==> config.mk <==
export PLATFORM = ihp-sg13g2
export DESIGN_NAME = nibble_reg_loader
export DESIGN_NICKNAME = d
export VERILOG_FILES = /design/src/rtl/nibble_reg_pkg.sv /design/src/rtl/nibble_hold_timer.sv /design/src/rtl/nibble_reg_loader.sv
export SDC_FILE = /design/constraint.sdc
export NUM_CORES = 1
export LEC_CHECK = 0
export ABC_AREA = 1
export BUFFER_PORTS_ARGS = -buffer_cell sg13g2_buf_2
export CAP_MARGIN = 0
export CELL_PAD_IN_SITES_DETAIL_PLACEMENT = 1
export CELL_PAD_IN_SITES_GLOBAL_PLACEMENT = 1
export CORE_MARGIN = 20
export CORE_UTILIZATION = 35
export DETAILED_ROUTE_END_ITERATION = 10
export GPL_TIMING_DRIVEN = 0
export PLACE_DENSITY_LB_ADDON = 0.1
export SYNTH_ARGS = -nofsm -noshare
export SYNTH_HDL_FRONTEND = slang
export SYNTH_SLANG_ARGS = --single-unit
==> constraint.sdc <==
create_clock -name clk -period 1.11 [get_ports clk]
set_input_delay 0.222 -clock clk [delete_from_list [all_inputs] [get_ports clk]]
set_output_delay 0.222 -clock clk [all_outputs]
set_load 0.1 [all_outputs]
==> src/rtl/nibble_reg_pkg.sv <==
// Shared types and constants for the nibble register loader.
package nibble_reg_pkg;

    localparam int NIB_W      = 4;
    localparam int BYTE_W     = 8;
    localparam int CHK_CYCLES = 2;

    typedef enum logic [2:0] {
        IDLE = 3'd0,
        NIB0 = 3'd1,
        CHK0 = 3'd2,
        NIB1 = 3'd3,
        CHK1 = 3'd4
    } state_t;

    // When first and msb_first agree, the upper nibble goes out.
    function automatic logic [NIB_W-1:0] pick_nibble(
        input logic [BYTE_W-1:0] b,
        input logic              first,
        input logic              msb_first
    );
        return (first == msb_first) ? b[BYTE_W-1:NIB_W] : b[NIB_W-1:0];
    endfunction

endpackage

==> src/rtl/nibble_hold_timer.sv <==
// Loadable down-counter; expired is high while the count sits at zero.
module nibble_hold_timer #(
    parameter int W = 2
) (
    input  logic         clk,
    input  logic         rst_n,
    input  logic         start,
    input  logic [W-1:0] count_val,
    output logic         expired
);

    localparam logic [W-1:0] ONE = W'(1);

    logic [W-1:0] count;

    always_ff @(posedge clk) begin
        if (!rst_n) begin
            count <= '0;
        end else if (start) begin
            count <= count_val;
        end else if (count != '0) begin
            count <= count - ONE;
        end
    end

    assign expired = (count == '0);

endmodule

==> src/rtl/nibble_reg_loader.sv <==
// Writes accepted bytes to a 4-bit load/data register as two held nibbles.
// Define NIBBLE_REG_LOADER_READBACK_EN to add readback check states and rb_err.
module nibble_reg_loader
    import nibble_reg_pkg::*;
#(
    parameter int HOLD_CYCLES = 2,
    parameter bit MSB_FIRST   = 1'b1
) (
    input  logic              clk,
    input  logic              rst_n,
    input  logic              in_valid,
    output logic              in_ready,
    input  logic [BYTE_W-1:0] in_data,
    output logic              load,
    output logic [NIB_W-1:0]  data_out,
    output logic              busy,
    output logic              done
`ifdef NIBBLE_REG_LOADER_READBACK_EN
    ,
    input  logic [BYTE_W-1:0] rb_data,
    output logic              rb_err
`endif
);

    localparam int CW = $clog2(HOLD_CYCLES + 1);
    localparam logic [CW-1:0] HOLD_LOAD = CW'(HOLD_CYCLES - 1);
`ifdef NIBBLE_REG_LOADER_READBACK_EN
    localparam logic [CW-1:0] CHK_LOAD = CW'(CHK_CYCLES - 1);
`endif

    state_t            state;
    state_t            state_nx;
    logic [BYTE_W-1:0] byte_q;
    logic [BYTE_W-1:0] cur_byte;
    logic              accept;
    logic              start;
    logic              expired;
    logic [CW-1:0]     count_val;

    // Valid/ready: a byte transfers on a posedge where in_valid and in_ready are both high.
    assign in_ready = (state == IDLE) & rst_n;
    assign accept   = in_valid & in_ready;
    assign cur_byte = accept ? in_data : byte_q;

    always_comb begin
        state_nx = state;
        start    = 1'b0;
        case (state)
            IDLE: begin
                if (accept) begin
                    state_nx = NIB0;
                    start    = 1'b1;
                end
            end
            NIB0: begin
                if (expired) begin
`ifdef NIBBLE_REG_LOADER_READBACK_EN
                    state_nx = CHK0;
`else
                    state_nx = NIB1;
`endif
                    start    = 1'b1;
                end
            end
`ifdef NIBBLE_REG_LOADER_READBACK_EN
            CHK0: begin
                if (expired) begin
                    state_nx = NIB1;
                    start    = 1'b1;
                end
            end
            CHK1: begin
                if (expired) begin
                    state_nx = IDLE;
                end
            end
`endif
            NIB1: begin
                if (expired) begin
`ifdef NIBBLE_REG_LOADER_READBACK_EN
                    state_nx = CHK1;
`else
                    state_nx = IDLE;
`endif
                    start    = 1'b1;
                end
            end
            default: begin
                state_nx = IDLE;
            end
        endcase
    end

    always_comb begin
        count_val = HOLD_LOAD;
`ifdef NIBBLE_REG_LOADER_READBACK_EN
        if (state_nx == CHK0 || state_nx == CHK1) begin
            count_val = CHK_LOAD;
        end
`endif
    end

    nibble_hold_timer #(
        .W(CW)
    ) u_timer (
        .clk       (clk),
        .rst_n     (rst_n),
        .start     (start),
        .count_val (count_val),
        .expired   (expired)
    );

    // Outputs are registered from the next state so they line up with the state they describe.
    always_ff @(posedge clk) begin
        if (!rst_n) begin
            state    <= IDLE;
            byte_q   <= '0;
            load     <= 1'b0;
            data_out <= '0;
            busy     <= 1'b0;
            done     <= 1'b0;
        end else begin
            state <= state_nx;
            if (accept) begin
                byte_q <= in_data;
            end
            load <= (state_nx == NIB0) || (state_nx == NIB1);
            busy <= (state_nx != IDLE);
            done <= (state != IDLE) && (state_nx == IDLE);
            if (state_nx == NIB0) begin
                data_out <= pick_nibble(cur_byte, 1'b1, MSB_FIRST);
            end else if (state_nx == NIB1) begin
                data_out <= pick_nibble(byte_q, 1'b0, MSB_FIRST);
            end
        end
    end

`ifdef NIBBLE_REG_LOADER_READBACK_EN
    // data_out still holds the nibble just written while in a check state.
    always_ff @(posedge clk) begin
        if (!rst_n) begin
            rb_err <= 1'b0;
        end else if ((state == CHK0 || state == CHK1) && expired
                     && (rb_data != {{(BYTE_W-NIB_W){1'b0}}, data_out})) begin
            rb_err <= 1'b1;
        end
    end
`endif

endmodule

# Yosys cells after proc, flatten, opt, wreduce, memory -nomap -nowiden
# Index checks and enable logic that the tools add are counted.
[totals]
register_bits = 20
[op_classes]
muxes = 12
bitwise = 3
eq_ne = 4
reduce_logical = 12
addsub = 1
[ops]
columns = ["cell", "n"]
rows = [
  ["3-bit two-way mux", 3],
  ["3-bit one-hot mux with 3 select lines", 1],
  ["4-bit two-way mux", 2],
  ["8-bit two-way mux", 1],
  ["3-bit by 1-bit == test with 1-bit output, second input constant", 2],
  ["3-bit by 2-bit == test with 1-bit output, second input constant", 2],
  ["3-bit zero test", 2],
  ["2-bit nonzero test", 3],
  ["3-bit nonzero test", 2],
  ["1-bit two-way mux", 4],
  ["2-bit OR reduction", 2],
  ["1-bit bitwise AND", 2],
  ["2-bit zero test", 1],
  ["1-bit one-hot mux with 2 select lines", 1],
  ["2-bit by 1-bit subtractor with 2-bit output, second input constant", 1],
  ["1-bit logical AND", 1],
  ["1-bit logical OR", 1],
  ["1-bit inverter", 1],
]

# Longest topological paths before layout
# Gate-level depths: netlist (run 1).
[logic_depth]
word_depth = 8
mapped_depth = 8
mapped_depth_nobuf = 8

# Hierarchy
# A second synthesis (run 1) with hierarchy kept.
[unflattened]
cells_unflattened = 109
hier_area_um2 = 1629.3
[by_module_without_submodules]
columns = ["mod", "seq_area_each_um2", "area_each_um2", "instances", "cells_per_inst"]
rows = [
  ["nibble_reg_loader", 734.8, 1411.6, 1, 94],
  ["nibble_hold_timer", 98.0, 217.7, 1, 15],
]

# Worst setup path before layout (run 1)
# OpenSTA, ideal clock, no wires.
[synth_timing]
path_kind = "reg-to-output"
from = "register state[0]"
to = "output in_ready"
arrival_time_ns = 1.471
t_required_ns = 0.888
stages_incl_launch_ff = 2
slack_ns = -0.583
path_cell_list = "dfrbpq_1 -> nor3_1"
[synth_between]
elab_chain_cells = 2
[synth_lines]
columns = ["element", "line_no", "rtl"]
rows = [
  ["from (decl)", "nibble_reg_loader.sv:31", "state_t state;"],
  ["from (signal assigned)", "nibble_reg_loader.sv:123", "state <= state_nx;"],
  ["3-bit zero test", "nibble_reg_loader.sv:41", "assign in_ready = (state == IDLE) & rst_n;"],
  ["1-bit bitwise AND", "nibble_reg_loader.sv:41", ""],
  ["to (decl)", "nibble_reg_loader.sv:12", "output logic in_ready,"],
]
# Every way passes these cells.

# Worst setup path after layout (run 1)
[layout_timing]
from = "register state[0]"
to = "register data_out[1]"
[layout_between]
elab_chain_cells = 7
word_cells_on_any_way = 14
cone_classes = "4 x eq/ne; 6 x mux; 2 x bitwise; 2 x reduce/logical"
[layout_lines]
columns = ["element", "line_no", "rtl"]
rows = [
  ["3-bit zero test", "nibble_reg_loader.sv:41, nibble_reg_loader.sv:48", ""],
  ["1-bit bitwise AND", "nibble_reg_loader.sv:41", ""],
  ["1-bit bitwise AND", "nibble_reg_loader.sv:42", "assign accept = in_valid & in_ready;"],
  ["3-bit two-way mux", "nibble_reg_loader.sv:50", "if (accept) begin"],
  ["3-bit one-hot mux with 3 select lines", "nibble_reg_loader.sv:48", "case (state)"],
  ["3-bit by 1-bit == test with 1-bit output / 3-bit by 2-bit == test with 1-bit output (equally long branches)", "nibble_reg_loader.sv:130, nibble_reg_loader.sv:132", ""],
  ["4-bit two-way mux / 2-bit nonzero test (equally long branches)", "--", ""],
  ["to (signal assigned)", "nibble_reg_loader.sv:131", "data_out <= pick_nibble(cur_byte, 1'b1, MSB_FIRST);"],
  ["to (signal assigned)", "nibble_reg_loader.sv:133", "data_out <= pick_nibble(byte_q, 1'b0, MSB_FIRST);"],
  ["to (decl)", "nibble_reg_loader.sv:15", "output logic [NIB_W-1:0] data_out,"],
]
# Several ways; a longest one is shown, not always the timed one.
# A chain may end at the register's enable or synchronous reset.

==> summary.txt, run 1 <==
Outcome
  • Status: finished clean

Pwr
  • Power, Total: about 1400 uW
  • VDD IR max: 0.00411 V
  • Psw: 322 uW
  • Clock power frac: between 10% and 20%
  • P_leak: 0.119 uW
  • Logic pwr share: approximately 17%
  • Int Pwr: between 1000 and 1500 uW
  • P per Cell Area: 708 nW/um^2
  • Reg power frac: roughly two thirds
  • Sw Ratio: a little under a quarter

Drt
  • Wire per inst: 18.9 um
  • Via density: a little under 5
  • Final Routed Wirelength: approximately 2900 um
  • DRT iter0 DRCs: 53
  • Pre-antenna DRT Iters: 3
  • Final ANT Viol Nets: 0
  • Via count: 729
  • DRC errors left: 0

Die
  • Die area: about 11,000 um^2
  • Chip Width: around 110 um
  • Tapcells: 0
  • Row count: 16
  • Chip height: ~110 um
  • Initial Util: around 39%
  • Core footprint: 3980 um^2
  • Ports: 19

Setup path
  • Kind of critical path: flip-flop to flip-flop
  • Launching point of the worst reg2reg path: state[0]
  • Slowest-stage cell, CP: dfrbpq_2
  • CP peak stage delay: approximately 240 ps
  • Worst setup startpoint: state[0]
  • CP Cell Sequence: nor2_2, nand3_1, buf_4, a21oi_1, nand2_1, nand3_1, nand2_1
  • R2r worst-path depth: 7
  • Arrival @ worst endpoint: 1100 ps
  • Worst Setup End Kind: flip-flop
  • CP Max Fanout: 8
  • Critical Path RT: around 1200 ps
  • Crit path to: data_out[1]
  • R2r setup slk: between 80 and 90 ps
  • Type of origin of the critical path: flip-flop
  • Worst reg2reg endpoint: data_out[1]

CTS
  • CTS Sinks: 17
  • Root buffer cell: buf_2
  • Number of buffers created by CTS: 5
  • CTS Hold Bufs: 0
  • CTS H-tree depth: 2
  • Clk slew on worst S/H paths: around 60 ps
  • Worst skew pair latency: around 190 ps
  • CTS tree: done
  • Clock Tree Buf Depth: 2

STA
  • Slew Viols, Final: 0
  • Hold Violations, Final: 0
  • RSZ-0062 raised after global routing: yes
  • Max_slew headroom: between 90 and 100%
  • Max-fanout violation count: 0
  • Hold Slack: 236 ps
  • Setup Skew: around 5.0 ps
  • Final setup viols: 0
  • Tcrit/Tclk final: between 90% and 100%
  • Max Freq: slightly below 1 GHz
  • Post-route minimum period: 1030 ps
  • Least-Margin Pin Slew: 215 ps
  • Final setup TNS: 0 ps

Final layout
  • Commonest non-fill, non-tap cells in the layout: 26 x nand2_1, 25 x buf_2, 17 x tiehi
  • ANT cells: 0
  • Commonest non-fill, non-tap cell in the layout: nand2_1
  • Nets: between 150 and 200
  • Design Area, Final: between 1500 and 2000 um^2
  • Layout fillers: just over 300
  • Synth-to-Final Area Change: 25.6%
  • Share of cells above drive strength 1: 23.2%

Placement
  • DP Wirelength: approximately 2200 um
  • Final GP Congestion: about 0.49
  • Post-DP Area: 1840 um^2
  • PortBufs: 18

GRT
  • Total gr overflow: 0
  • Largest net degree at the start of global routing: 9
  • Total Routing Usage GR: slightly below 4%
  • Vias in the first global route: between 700 and 800
  • Initial antenna violation count: 0
  • First-pass GRT wire length: 4690 um

Hold path
  • Min-Delay Path Class: primary input to flip-flop

Synthesis
  • Mapped Area: ~1500 um^2
  • Synthesized area per cell: 14.8 um^2
  • Syn. warnings: 1
  • Yosys cell types: 20
  • Main area contributors after synthesis: dfrbpq_1 54%, nand2_1 13%, nor2_1 5.2%, inv_1 4.6%, a21oi_1 3.0%
  • Synth top area share: between 50% and 60%
  • Sequential cell area fraction in the yosys report: 54.2%
  • Flops & latches, synth: 17
  • Synth area leader: dfrbpq_1
  • Cells after Synth: around 100

Flow run
  • Max-Cap Viols: 0
kinds of logic (layout without fill, tap and decap cells):
group | Yosys count | in the layout | share of synthesized area, %
AND/OR/NAND/NOR | 59 | 59 | 32.3
flip-flops | 17 | 17 | 54.2
buffers and inverters | 17 | 48 | 7.08
AO/OA/AOI/OAI | 10 | 10 | 5.90
other | 1 | 17 | 0.472
cells in the mapped netlist (all sizes together):
master / number
a21oi: 5
inv: 13
and4: 1
nand2: 28
o21ai: 5
nor2: 12
dfrbpq: 17
buf: 4
nand4: 4
nor2b: 3
tiehi: 1
nand3: 5
nand2b: 4
nor3: 2
critical path, delay by kind of cell, from the launching register on:
kind                   cells  cell delay (ps)
and+or+nand+nor            5              400
DFF                        1              240
AOI/OAI and AO/OA          1              160
buffers and inverters      1              110
metrics by stage:
step / std cells / util, % / setup slack, ps
global placement: 138 / 45.9 / 65.3
detailed placement: 140 / 46.3 / -6.82
CTS: 148 / 47.8 / 24.7
global route: 151 / 48.5 / -20.4
finish: 151 / 48.5 / 80.7
floorplan: 120 / - / 14.6
routing by layer:
metal | track usage (%) | share of wire (%) | routed length [um] | vias to the layer above
Metal2 | 10.1 | 57 | 1640 | 311
Metal3 | 6.12 | 42 | 1200 | 4
Metal1 | - | - | - | 414
Metal5 | 0 | 0 | 0 | -
Metal4 | 0 | 0.66 | 19 | 0
worst min-delay path by stage:
| stage | from | end | slack (ps) | cells after the start |
|---|---|---|---|---|
| CTS | in_data[1] | byte_q[1] | 230 | 3 |
| global route | in_data[1] | byte_q[1] | 220 | 3 |
| finish | in_data[1] | byte_q[1] | 240 | 3 |
| detailed placement | u_timer.count[0] | u_timer.count[1] | 290 | 1 |
| global placement | byte_q[0] | byte_q[0] | 280 | 2 |
| floorplan | byte_q[0] | byte_q[0] | 270 | 2 |
area by class of cell:
| type | count | area (um^2) | area share, % |
|---|---|---|---|
| sequential | 17 | 836 | 43.3 |
| multi-input combinational | 69 | 599 | 31.0 |
| timing repair buffer | 23 | 201 | 10.4 |
| tie | 17 | 123 | 6.39 |
| inverter | 13 | 70.8 | 3.67 |
| clock buffer | 5 | 45.4 | 2.35 |
| buffer | 4 | 38.1 | 1.97 |
| clock inverter | 3 | 16.3 | 0.846 |
power by group through the flow:
| stage | clock network (uW) | registers, uW | logic (uW) |
|---|---|---|---|
| floorplan | 0 | 962 | 114 |
| global placement | 0 | 905 | 224 |
| detailed placement | 0 | 906 | 230 |
| CTS | 251 | 892 | 230 |
| global route | 276 | 895 | 259 |
| finish | 238 | 893 | 235 |
what timing repair did:
item                                    CTS  global route
endpoints found under the setup margin    0             8
setup buffers                             0             3
resized for setup                         0             3
flip-flops by register name, summed over array words and instances, names as in the netlist:
name and flops:
byte_q 8, done 1, u_timer.count 2, state 2, data_out 4
Note: power is estimated with default switching activity, not from simulation.
==> inputs of run 2 (changes only) <==
- SYNTH_HIERARCHICAL: unset -> 1
==> summary.txt, run 2 <==
Synthesis
  • Commonest cells in the netlist: 23 x nand2_1, 17 x dfrbpq_1, 14 x inv_1 (was 27 x nand2_1, 17 x dfrbpq_1, 13 x inv_1)
  • Yosys cell types: 22 (was 20)
  • Main area contributors after synthesis: dfrbpq_1 51%, nand2_1 10%, inv_1 4.7%, nand3_1 3.9%, nand2_2 3.3% (was dfrbpq_1 54%, nand2_1 13%, nor2_1 5.2%, inv_1 4.6%, a21oi_1 3.0%)
  • Synth top area share: 51.1% (was 54.2%)
  • Cells after Synth: 109 (was 104)
  • Most common cell in the netlist: nand2_1 (unchanged)
  • Flops & latches, synth: 17 (unchanged)
  • Mapped Area: 1630 um^2 (was 1540 um^2)
  • Synth area leader: dfrbpq_1 (unchanged)
  • Sequential cell area fraction in the yosys report: 51.1% (was 54.2%)
  • Syn. warnings: 4 (was 1)
  • Synthesized area per cell: 14.9 um^2 (was 14.8 um^2)
  • Ys flop type: dfrbpq_1 (unchanged)

Outcome
  • Status: finished clean (unchanged)

GRT
  • Largest net degree at the start of global routing: 9 (unchanged)
  • Grt Metal3 use: 5.82% (was 6.12%)
  • GRT busiest layer: Metal2 (unchanged)
  • Metal4 usage: 0% (unchanged)
  • First-pass GRT wire length: 5100 um (was 4690 um)
  • Total gr overflow: 0 (unchanged)
  • Initial antenna violation count: 0 (unchanged)
  • Total Routing Usage GR: 4.00% (was 3.94%)
  • Metal2 Track Usage GR: 10.8% (was 10.1%)
  • Vias in the first global route: 844 (was 762)

STA
  • Max_slew headroom: 89.3% (was 91.4%)
  • Max Freq: 0.968 GHz (was 0.972 GHz)
  • Setup Skew: 1.73 ps (was 5.00 ps)
  • Least-Margin Pin Slew: 268 ps (was 215 ps)
  • Slew Viols, Final: 0 (unchanged)
  • Tcrit/Tclk final: 93.0% (was 92.7%)
  • Post-route minimum period: 1030 ps (about the same)
  • Final setup viols: 0 (unchanged)
  • Max-fanout violation count: 0 (unchanged)
  • Hold Violations, Final: 0 (unchanged)
  • Final setup TNS: 0 ps (unchanged)

Drt
  • Final ANT Viol Nets: 0 (unchanged)
  • Metal2 Routed Length: 1950 um (was 1640 um)
  • Wire per inst: 20.0 um (was 18.9 um)
  • Detail Route Metal3 WL: 1250 um (was 1200 um)
  • Final Routed Wirelength: 3220 um (was 2860 um)
  • Via count: 757 (was 729)
  • Metal4 wire len: 17 um (was 19 um)
  • DRC errors left: 0 (unchanged)
  • Via density: 4.70 (was 4.83)
  • Pre-antenna DRT Iters: 4 (was 3)
  • DRT iter0 DRCs: 22 (was 53)

Setup path
  • CP Max Fanout: 8 (unchanged)
  • Slowest-stage cell, CP: dfrbpq_2 (unchanged)
  • R2r worst-path depth: 8 (was 7)
  • Worst reg2reg endpoint: u_timer/count[1] (was data_out[1])
  • Arrival @ worst endpoint: 1100 ps (about the same)
  • R2r setup slk: 80 ps (about the same)
  • Crit path to: u_timer/count[1] (was data_out[1])
  • Kind of critical path: flip-flop to flip-flop (unchanged)
  • Cell mode on critical path: buf_16
  • Critical Path RT: 1170 ps (was 1180 ps)
  • Worst setup startpoint: state[1] (was state[0])
  • Crit-path leading delay family: buffers and inverters (was simple AND/OR/NAND/NOR gates)
  • CP bufs+invs: 3 (was 1)
  • Type of origin of the critical path: flip-flop (unchanged)
  • Worst Setup End Kind: flip-flop (unchanged)
  • CP peak stage delay: 210 ps (was 240 ps)
  • Crit path depth: 8 (was 7)
  • CP Cell Sequence: nor2_2, nand3_1, buf_4, buf_16, buf_16, o21ai_1, a21oi_1, nor2_1 (was nor2_2, nand3_1, buf_4, a21oi_1, nand2_1, nand3_1, nand2_1)
  • Launching point of the worst reg2reg path: state[1] (was state[0])

Pwr
  • P per Cell Area: 673 nW/um^2 (was 708 nW/um^2)
  • P_leak: 0.133 uW (was 0.119 uW)
  • Power, Total: 1450 uW (was 1370 uW)
  • VDD IR max: 0.00440 V (was 0.00411 V)

Die
  • Core footprint: 4350 um^2 (was 3980 um^2)
  • Tapcells: 0 (unchanged)
  • Ports: 19 (unchanged)
  • Row count: 17 (was 16)
  • Die area: 11,700 um^2 (was 11,300 um^2)
  • Chip Width: 108 um (was 106 um)
  • Initial Util: 37.5% (was 38.6%)
  • Chip height: 108 um (was 106 um)

CTS
  • Root buffer cell: buf_2 (unchanged)
  • Worst skew pair latency: 190 ps (about the same)
  • Clk slew on worst S/H paths: 60 ps (about the same)
  • CTS tree: done (unchanged)
  • CTS Hold Bufs: 0 (unchanged)
  • Clock Tree Buf Depth: 2 (unchanged)
  • Number of buffers created by CTS: 5 (unchanged)
  • CTS H-tree depth: 2 (unchanged)
  • CTS Sinks: 17 (unchanged)

Placement
  • DP Wirelength: 2430 um (was 2220 um)
  • PortBufs: 18 (unchanged)
  • Placed insts: 145 (was 140)
  • Final GP Congestion: 0.502 (was 0.488)

Flow run
  • Max-Cap Viols: 0 (unchanged)

Final layout
  • Commonest non-fill, non-tap cells in the layout: 22 x nand2_1, 22 x buf_2, 18 x tiehi (was 26 x nand2_1, 25 x buf_2, 17 x tiehi)
  • Biggest regs: byte_q (8), data_out (4) (unchanged)
  • Share of cells above drive strength 1: 29.2% (was 23.2%)
  • ANT cells: 0 (unchanged)
  • Non-filler cells, final: 161 (was 151)
  • Post-layout util: 49.4% (was 48.5%)
  • Max FFs per register: 8 (unchanged)
  • Top reg by flops: byte_q (unchanged)
  • Nets: 171 (was 161)
  • Synth-to-Final Area Change: 31.7% (was 25.6%)

Hold path
  • Min-Delay Path Class: primary input to flip-flop (unchanged)
run 2: changes by cell type after synthesis, moves of 2 or more:
| cell | change |
|---|---|
| nand2_2 | +4 |
| nand3_1 | +2 |
| nor2_1 | -4 |
| inv_2 | +2 |
| nand2_1 | -4 |
| a21oi_2 | +2 |
run 2: worst register-to-register path: cells and delay by family (launching register included):
family / cells / stage delay, ps
buffers and inverters: 3 / 260
AND/OR/NAND/NOR: 3 / 250
AO/OA/AOI/OAI: 2 / 200
flip-flops: 1 / 210
run 2: area by class of cell:
| class | count | area, um^2 |
|---|---|---|
| clock buffers | 5 | 45.4 |
| plain buffers | 4 | 90.7 |
| multi-input cells | 69 | 621 |
| flip-flops and latches | 17 | 836 |
| inverters | 16 | 96.2 |
| repair buffers | 28 | 303 |
| fillers | 317 | 2200 |
| clock inverters | 3 | 16.3 |
| tie cells | 19 | 138 |
run 2: report_power, final:
group	internal (uW)	switching (uW)
clock	97.6	144
sequential	887	12.0
combinational	105	199
total	1090	356
run 2: logic make-up (layout without fill, tap and decap cells):
group,count (synthesis),after routing,share of synthesized area (%)
AOI/OAI and AO/OA,12,12,7.35
other,3,19,1.34
DFF,17,17,51.1
buffers and inverters,20,56,10.1
and+or+nand+nor,57,57,30.1
run 2: worst min path at each step:
stage / to / slack [ps] / startpoint / depth (start not counted)
after floorplan: byte_q[0] / 270 / byte_q[0] / 2
after global placement: data_out[1] / 280 / data_out[1] / 2
after detailed placement: data_out[1] / 280 / data_out[1] / 2
after CTS: u_timer/count[0] / 220 / rst_n / 3
after global routing: u_timer/count[0] / 200 / rst_n / 3
final: u_timer/count[0] / 210 / rst_n / 3
run 2: repair_timing:
item | in CTS | in global routing
pin swaps | 1 | 3
resized for setup | 8 | 7
hold endpoints to repair | 0 | 0
setup endpoints to repair | 9 | 7
setup buffers | 3 | 5
cloned | 0 | 0
run 2: routing by layer:
metal   up-vias  part of all wire (%)
Metal5        -                     0
Metal4        0                  0.53
Metal3        4                    39
Metal2      320                    61
Metal1      433                     -
run 2: through the flow:
step                worst slack, ps  hold slack, ps  instance area, um^2
finish                         77.4             206                 2150
global placement               -154             281                 1920
CTS                            6.41             215                 2050
global route                  -27.0             200                 2150
floorplan                      -101             270                 1750
detailed placement             -240             284                 1930
==> inputs of run 3 (changes only) <==
- ABC_AREA: 1 -> unset
==> summary.txt, run 3 <==
Pwr
  • VDD IR max: 0.00534 V (was 0.00440 V)
  • Power, Total: 1470 uW (was 1450 uW)
  • P per Cell Area: 680 nW/um^2 (was 673 nW/um^2)
  • P_leak: 0.134 uW (was 0.133 uW)

STA
  • Setup Skew: 12.5 ps (was 1.73 ps)
  • Final setup viols: 0 (unchanged)
  • Final WS setup: 67.4 ps (was 77.4 ps)
  • Slew Viols, Final: 0 (unchanged)
  • RSZ-0062 raised after global routing: no
  • Max-fanout violation count: 0 (unchanged)
  • Max_slew headroom: 91.4% (was 89.3%)
  • Least-Margin Pin Slew: 215 ps (was 268 ps)
  • Hold Violations, Final: 0 (unchanged)
  • Max Freq: 0.959 GHz (was 0.968 GHz)
  • Tcrit/Tclk final: 93.9% (was 93.0%)
  • Final setup TNS: 0 ps (unchanged)
  • Post-route minimum period: 1040 ps (was 1030 ps)

Hold path
  • Min-Delay Path Class: primary input to flip-flop (unchanged)
  • Hold path cells: 3 (unchanged)

Drt
  • Via density: 5.10 (was 4.70)
  • Pre-antenna DRT Iters: 4 (unchanged)
  • Final ANT Viol Nets: 0 (unchanged)
  • DRT iter0 DRCs: 56 (was 22)
  • Detail Route Metal3 WL: 1370 um (was 1250 um)
  • DRC errors left: 0 (unchanged)
  • Metal2 Routed Length: 1870 um (was 1950 um)
  • Metal4 wire len: 0 um (was 17 um)
  • Wire per inst: 20.9 um (was 20.0 um)
  • Final Routed Wirelength: 3240 um (was 3220 um)
  • Via count: 790 (was 757)

Synthesis
  • Commonest cells in the netlist: 17 x dfrbpq_1, 11 x o21ai_1, 9 x inv_1 (was 23 x nand2_1, 17 x dfrbpq_1, 14 x inv_1)
  • Ys flop type: dfrbpq_1 (unchanged)
  • Most common cell in the netlist: dfrbpq_1 (was nand2_1)
  • Mapped Area: 1670 um^2 (was 1630 um^2)
  • Cells after Synth: 102 (was 109)
  • Synth top area share: 49.8% (was 51.1%)
  • Sequential cell area fraction in the yosys report: 49.8% (was 51.1%)
  • Synth area leader: dfrbpq_1 (unchanged)
  • Syn. warnings: 4 (unchanged)
  • Main area contributors after synthesis: dfrbpq_1 50%, nand3b_1 6.1%, o21ai_1 6.0%, and3_1 4.6%, a221oi_1 3.5% (was dfrbpq_1 51%, nand2_1 10%, inv_1 4.7%, nand3_1 3.9%, nand2_2 3.3%)
  • Synthesized area per cell: 16.4 um^2 (was 14.9 um^2)
  • Flops & latches, synth: 17 (unchanged)
  • Yosys cell types: 22 (unchanged)

CTS
  • CTS Sinks: 17 (unchanged)
  • Clk slew on worst S/H paths: 70 ps (was 60 ps)
  • Root buffer cell: buf_2 (unchanged)
  • Number of buffers created by CTS: 5 (unchanged)
  • Worst skew pair latency: 200 ps (was 190 ps)
  • CTS tree: done (unchanged)
  • Clock Tree Buf Depth: 2 (unchanged)
  • CTS H-tree depth: 2 (unchanged)

Flow run
  • Max-Cap Viols: 0 (unchanged)

Final layout
  • Synth-to-Final Area Change: 29.6% (was 31.7%)
  • ANT cells: 0 (unchanged)
  • Layout fillers: 325 (was 317)
  • Nets: 165 (was 171)
  • Top reg by flops: byte_q (unchanged)
  • Commonest non-fill, non-tap cells in the layout: 26 x buf_2, 18 x tiehi, 15 x dfrbpq_1 (was 22 x nand2_1, 22 x buf_2, 18 x tiehi)
  • Share of cells above drive strength 1: 25.8% (was 29.2%)
  • Max FFs per register: 8 (unchanged)
  • Commonest non-fill, non-tap cell in the layout: buf_2
  • Biggest regs: byte_q (8), data_out (4) (unchanged)

Setup path
  • CP Max Fanout: 8 (unchanged)
  • Critical Path RT: 890 ps (was 1170 ps)
  • CP Cell Sequence: nor2b_2, buf_8, and2_2, buf_16 (was nor2_2, nand3_1, buf_4, buf_16, buf_16, o21ai_1, a21oi_1, nor2_1)
  • Slowest-stage cell, CP: dfrbpq_2 (unchanged)
  • Type of origin of the critical path: flip-flop (unchanged)
  • R2r worst-path depth: 7 (was 8)
  • Arrival @ worst endpoint: 820 ps (was 1100 ps)
  • CP peak stage delay: 200 ps (was 210 ps)
  • Worst Setup End Kind: output pin (was flip-flop)
  • Kind of critical path: flip-flop to output pin (was flip-flop to flip-flop)

Die
  • Core footprint: 4410 um^2 (was 4350 um^2)
  • Chip Width: 109 um (was 108 um)
  • Row count: 17 (unchanged)
  • Tapcells: 0 (unchanged)
  • Chip height: 109 um (was 108 um)
  • Ports: 19 (unchanged)
  • Die area: 11,900 um^2 (was 11,700 um^2)
  • Initial Util: 37.9% (was 37.5%)

Outcome
  • Status: finished clean (unchanged)

GRT
  • Grt Metal3 use: 6.10% (was 5.82%)
  • GRT busiest layer: Metal2 (unchanged)
  • Metal2 Track Usage GR: 10.9% (was 10.8%)
  • Vias in the first global route: 865 (was 844)
  • Total gr overflow: 0 (unchanged)
  • First-pass GRT wire length: 5340 um (was 5100 um)
  • Total Routing Usage GR: 4.09% (was 4.00%)
  • Initial antenna violation count: 0 (unchanged)
  • Metal4 usage: 0% (unchanged)
  • Largest net degree at the start of global routing: 9 (unchanged)

Placement
  • Final GP Congestion: 0.494 (was 0.502)
  • DP Wirelength: 2510 um (was 2430 um)
  • PortBufs: 18 (unchanged)
  • Pre-CTS WS: -250 ps (was -240 ps)
==> run 3: changes by cell type after synthesis, moves of 6 or more <==
| cell | previous run | this run |
|---|---|---|
| and3_1 | 0 | 6 |
| nand2_1 | 23 | 3 |
| nand3b_1 | 0 | 8 |
| o21ai_1 | 5 | 11 |
==> run 3: stage by stage <==
step | std cells | utilization (%) | area, um^2 | hold WS [ps]
floorplan | 118 | - | 1790 | 267
global placement | 136 | 44.3 | 1950 | 281
detailed placement | 142 | 45.3 | 2000 | 285
CTS | 153 | 48.0 | 2120 | 181
global route | 155 | 49.1 | 2170 | 189
finish | 155 | 49.1 | 2170 | 186
==> run 3: worst paths after layout <==
kind                                     to  startpoint  slack, ps
worst min-delay path              byte_q[1]  in_data[1]        190
worst max-delay path               in_ready    state[0]         70
worst max register to register  data_out[0]    state[1]         80
worst min register to register    byte_q[3]   byte_q[3]        300
==> run 3: final cells by class <==
cell class                 instances  area [um^2]  area share, %
sequential                        17          836           38.6
multi-input combinational         67          697           32.2
timing repair buffer              30          330           15.2
tie                               19          138           6.37
buffer                             5         54.4           2.51
inverter                           9         49.0           2.26
clock buffer                       5         45.4           2.09
clock inverter                     3         16.3          0.754
==> run 3: critical path: cells and delay by family, from the launching register on <==
| kind | cells | cell delay, ps |
|---|---|---|
| buffers and inverters | 2 | 200 |
| AND/OR/NAND/NOR | 2 | 210 |
| flip-flops | 1 | 200 |
==> run 3: where the power goes <==
group / internal, uW / switching [uW]
combinational: 130 / 198
sequential: 884 / 15.2
clock: 97.7 / 148
total: 1110 / 361
==> run 3: cells by family (layout without fill, tap and decap cells) <==
group	after synthesis	count (layout)	synth area share, %
other	3	19	1.30
AO/OA/AOI/OAI	20	20	12.3
buffers and inverters	15	52	7.49
AND/OR/NAND/NOR	46	46	28.2
XOR/XNOR	1	1	0.869
flip-flops	17	17	49.8
==> run 3: what timing repair did <==
item	CTS	global route
pin swaps	1	0
gates resized for setup	7	8
setup buffers	3	3
endpoints found under the setup margin	11	10
hold buffers	0	0
==> run 3: per-layer routing <==
layer / part of all wire [%] / up-vias
Metal5: 0 / -
Metal2: 58 / 346
Metal4: 0 / 0
Metal3: 42 / 0
Metal1: - / 444
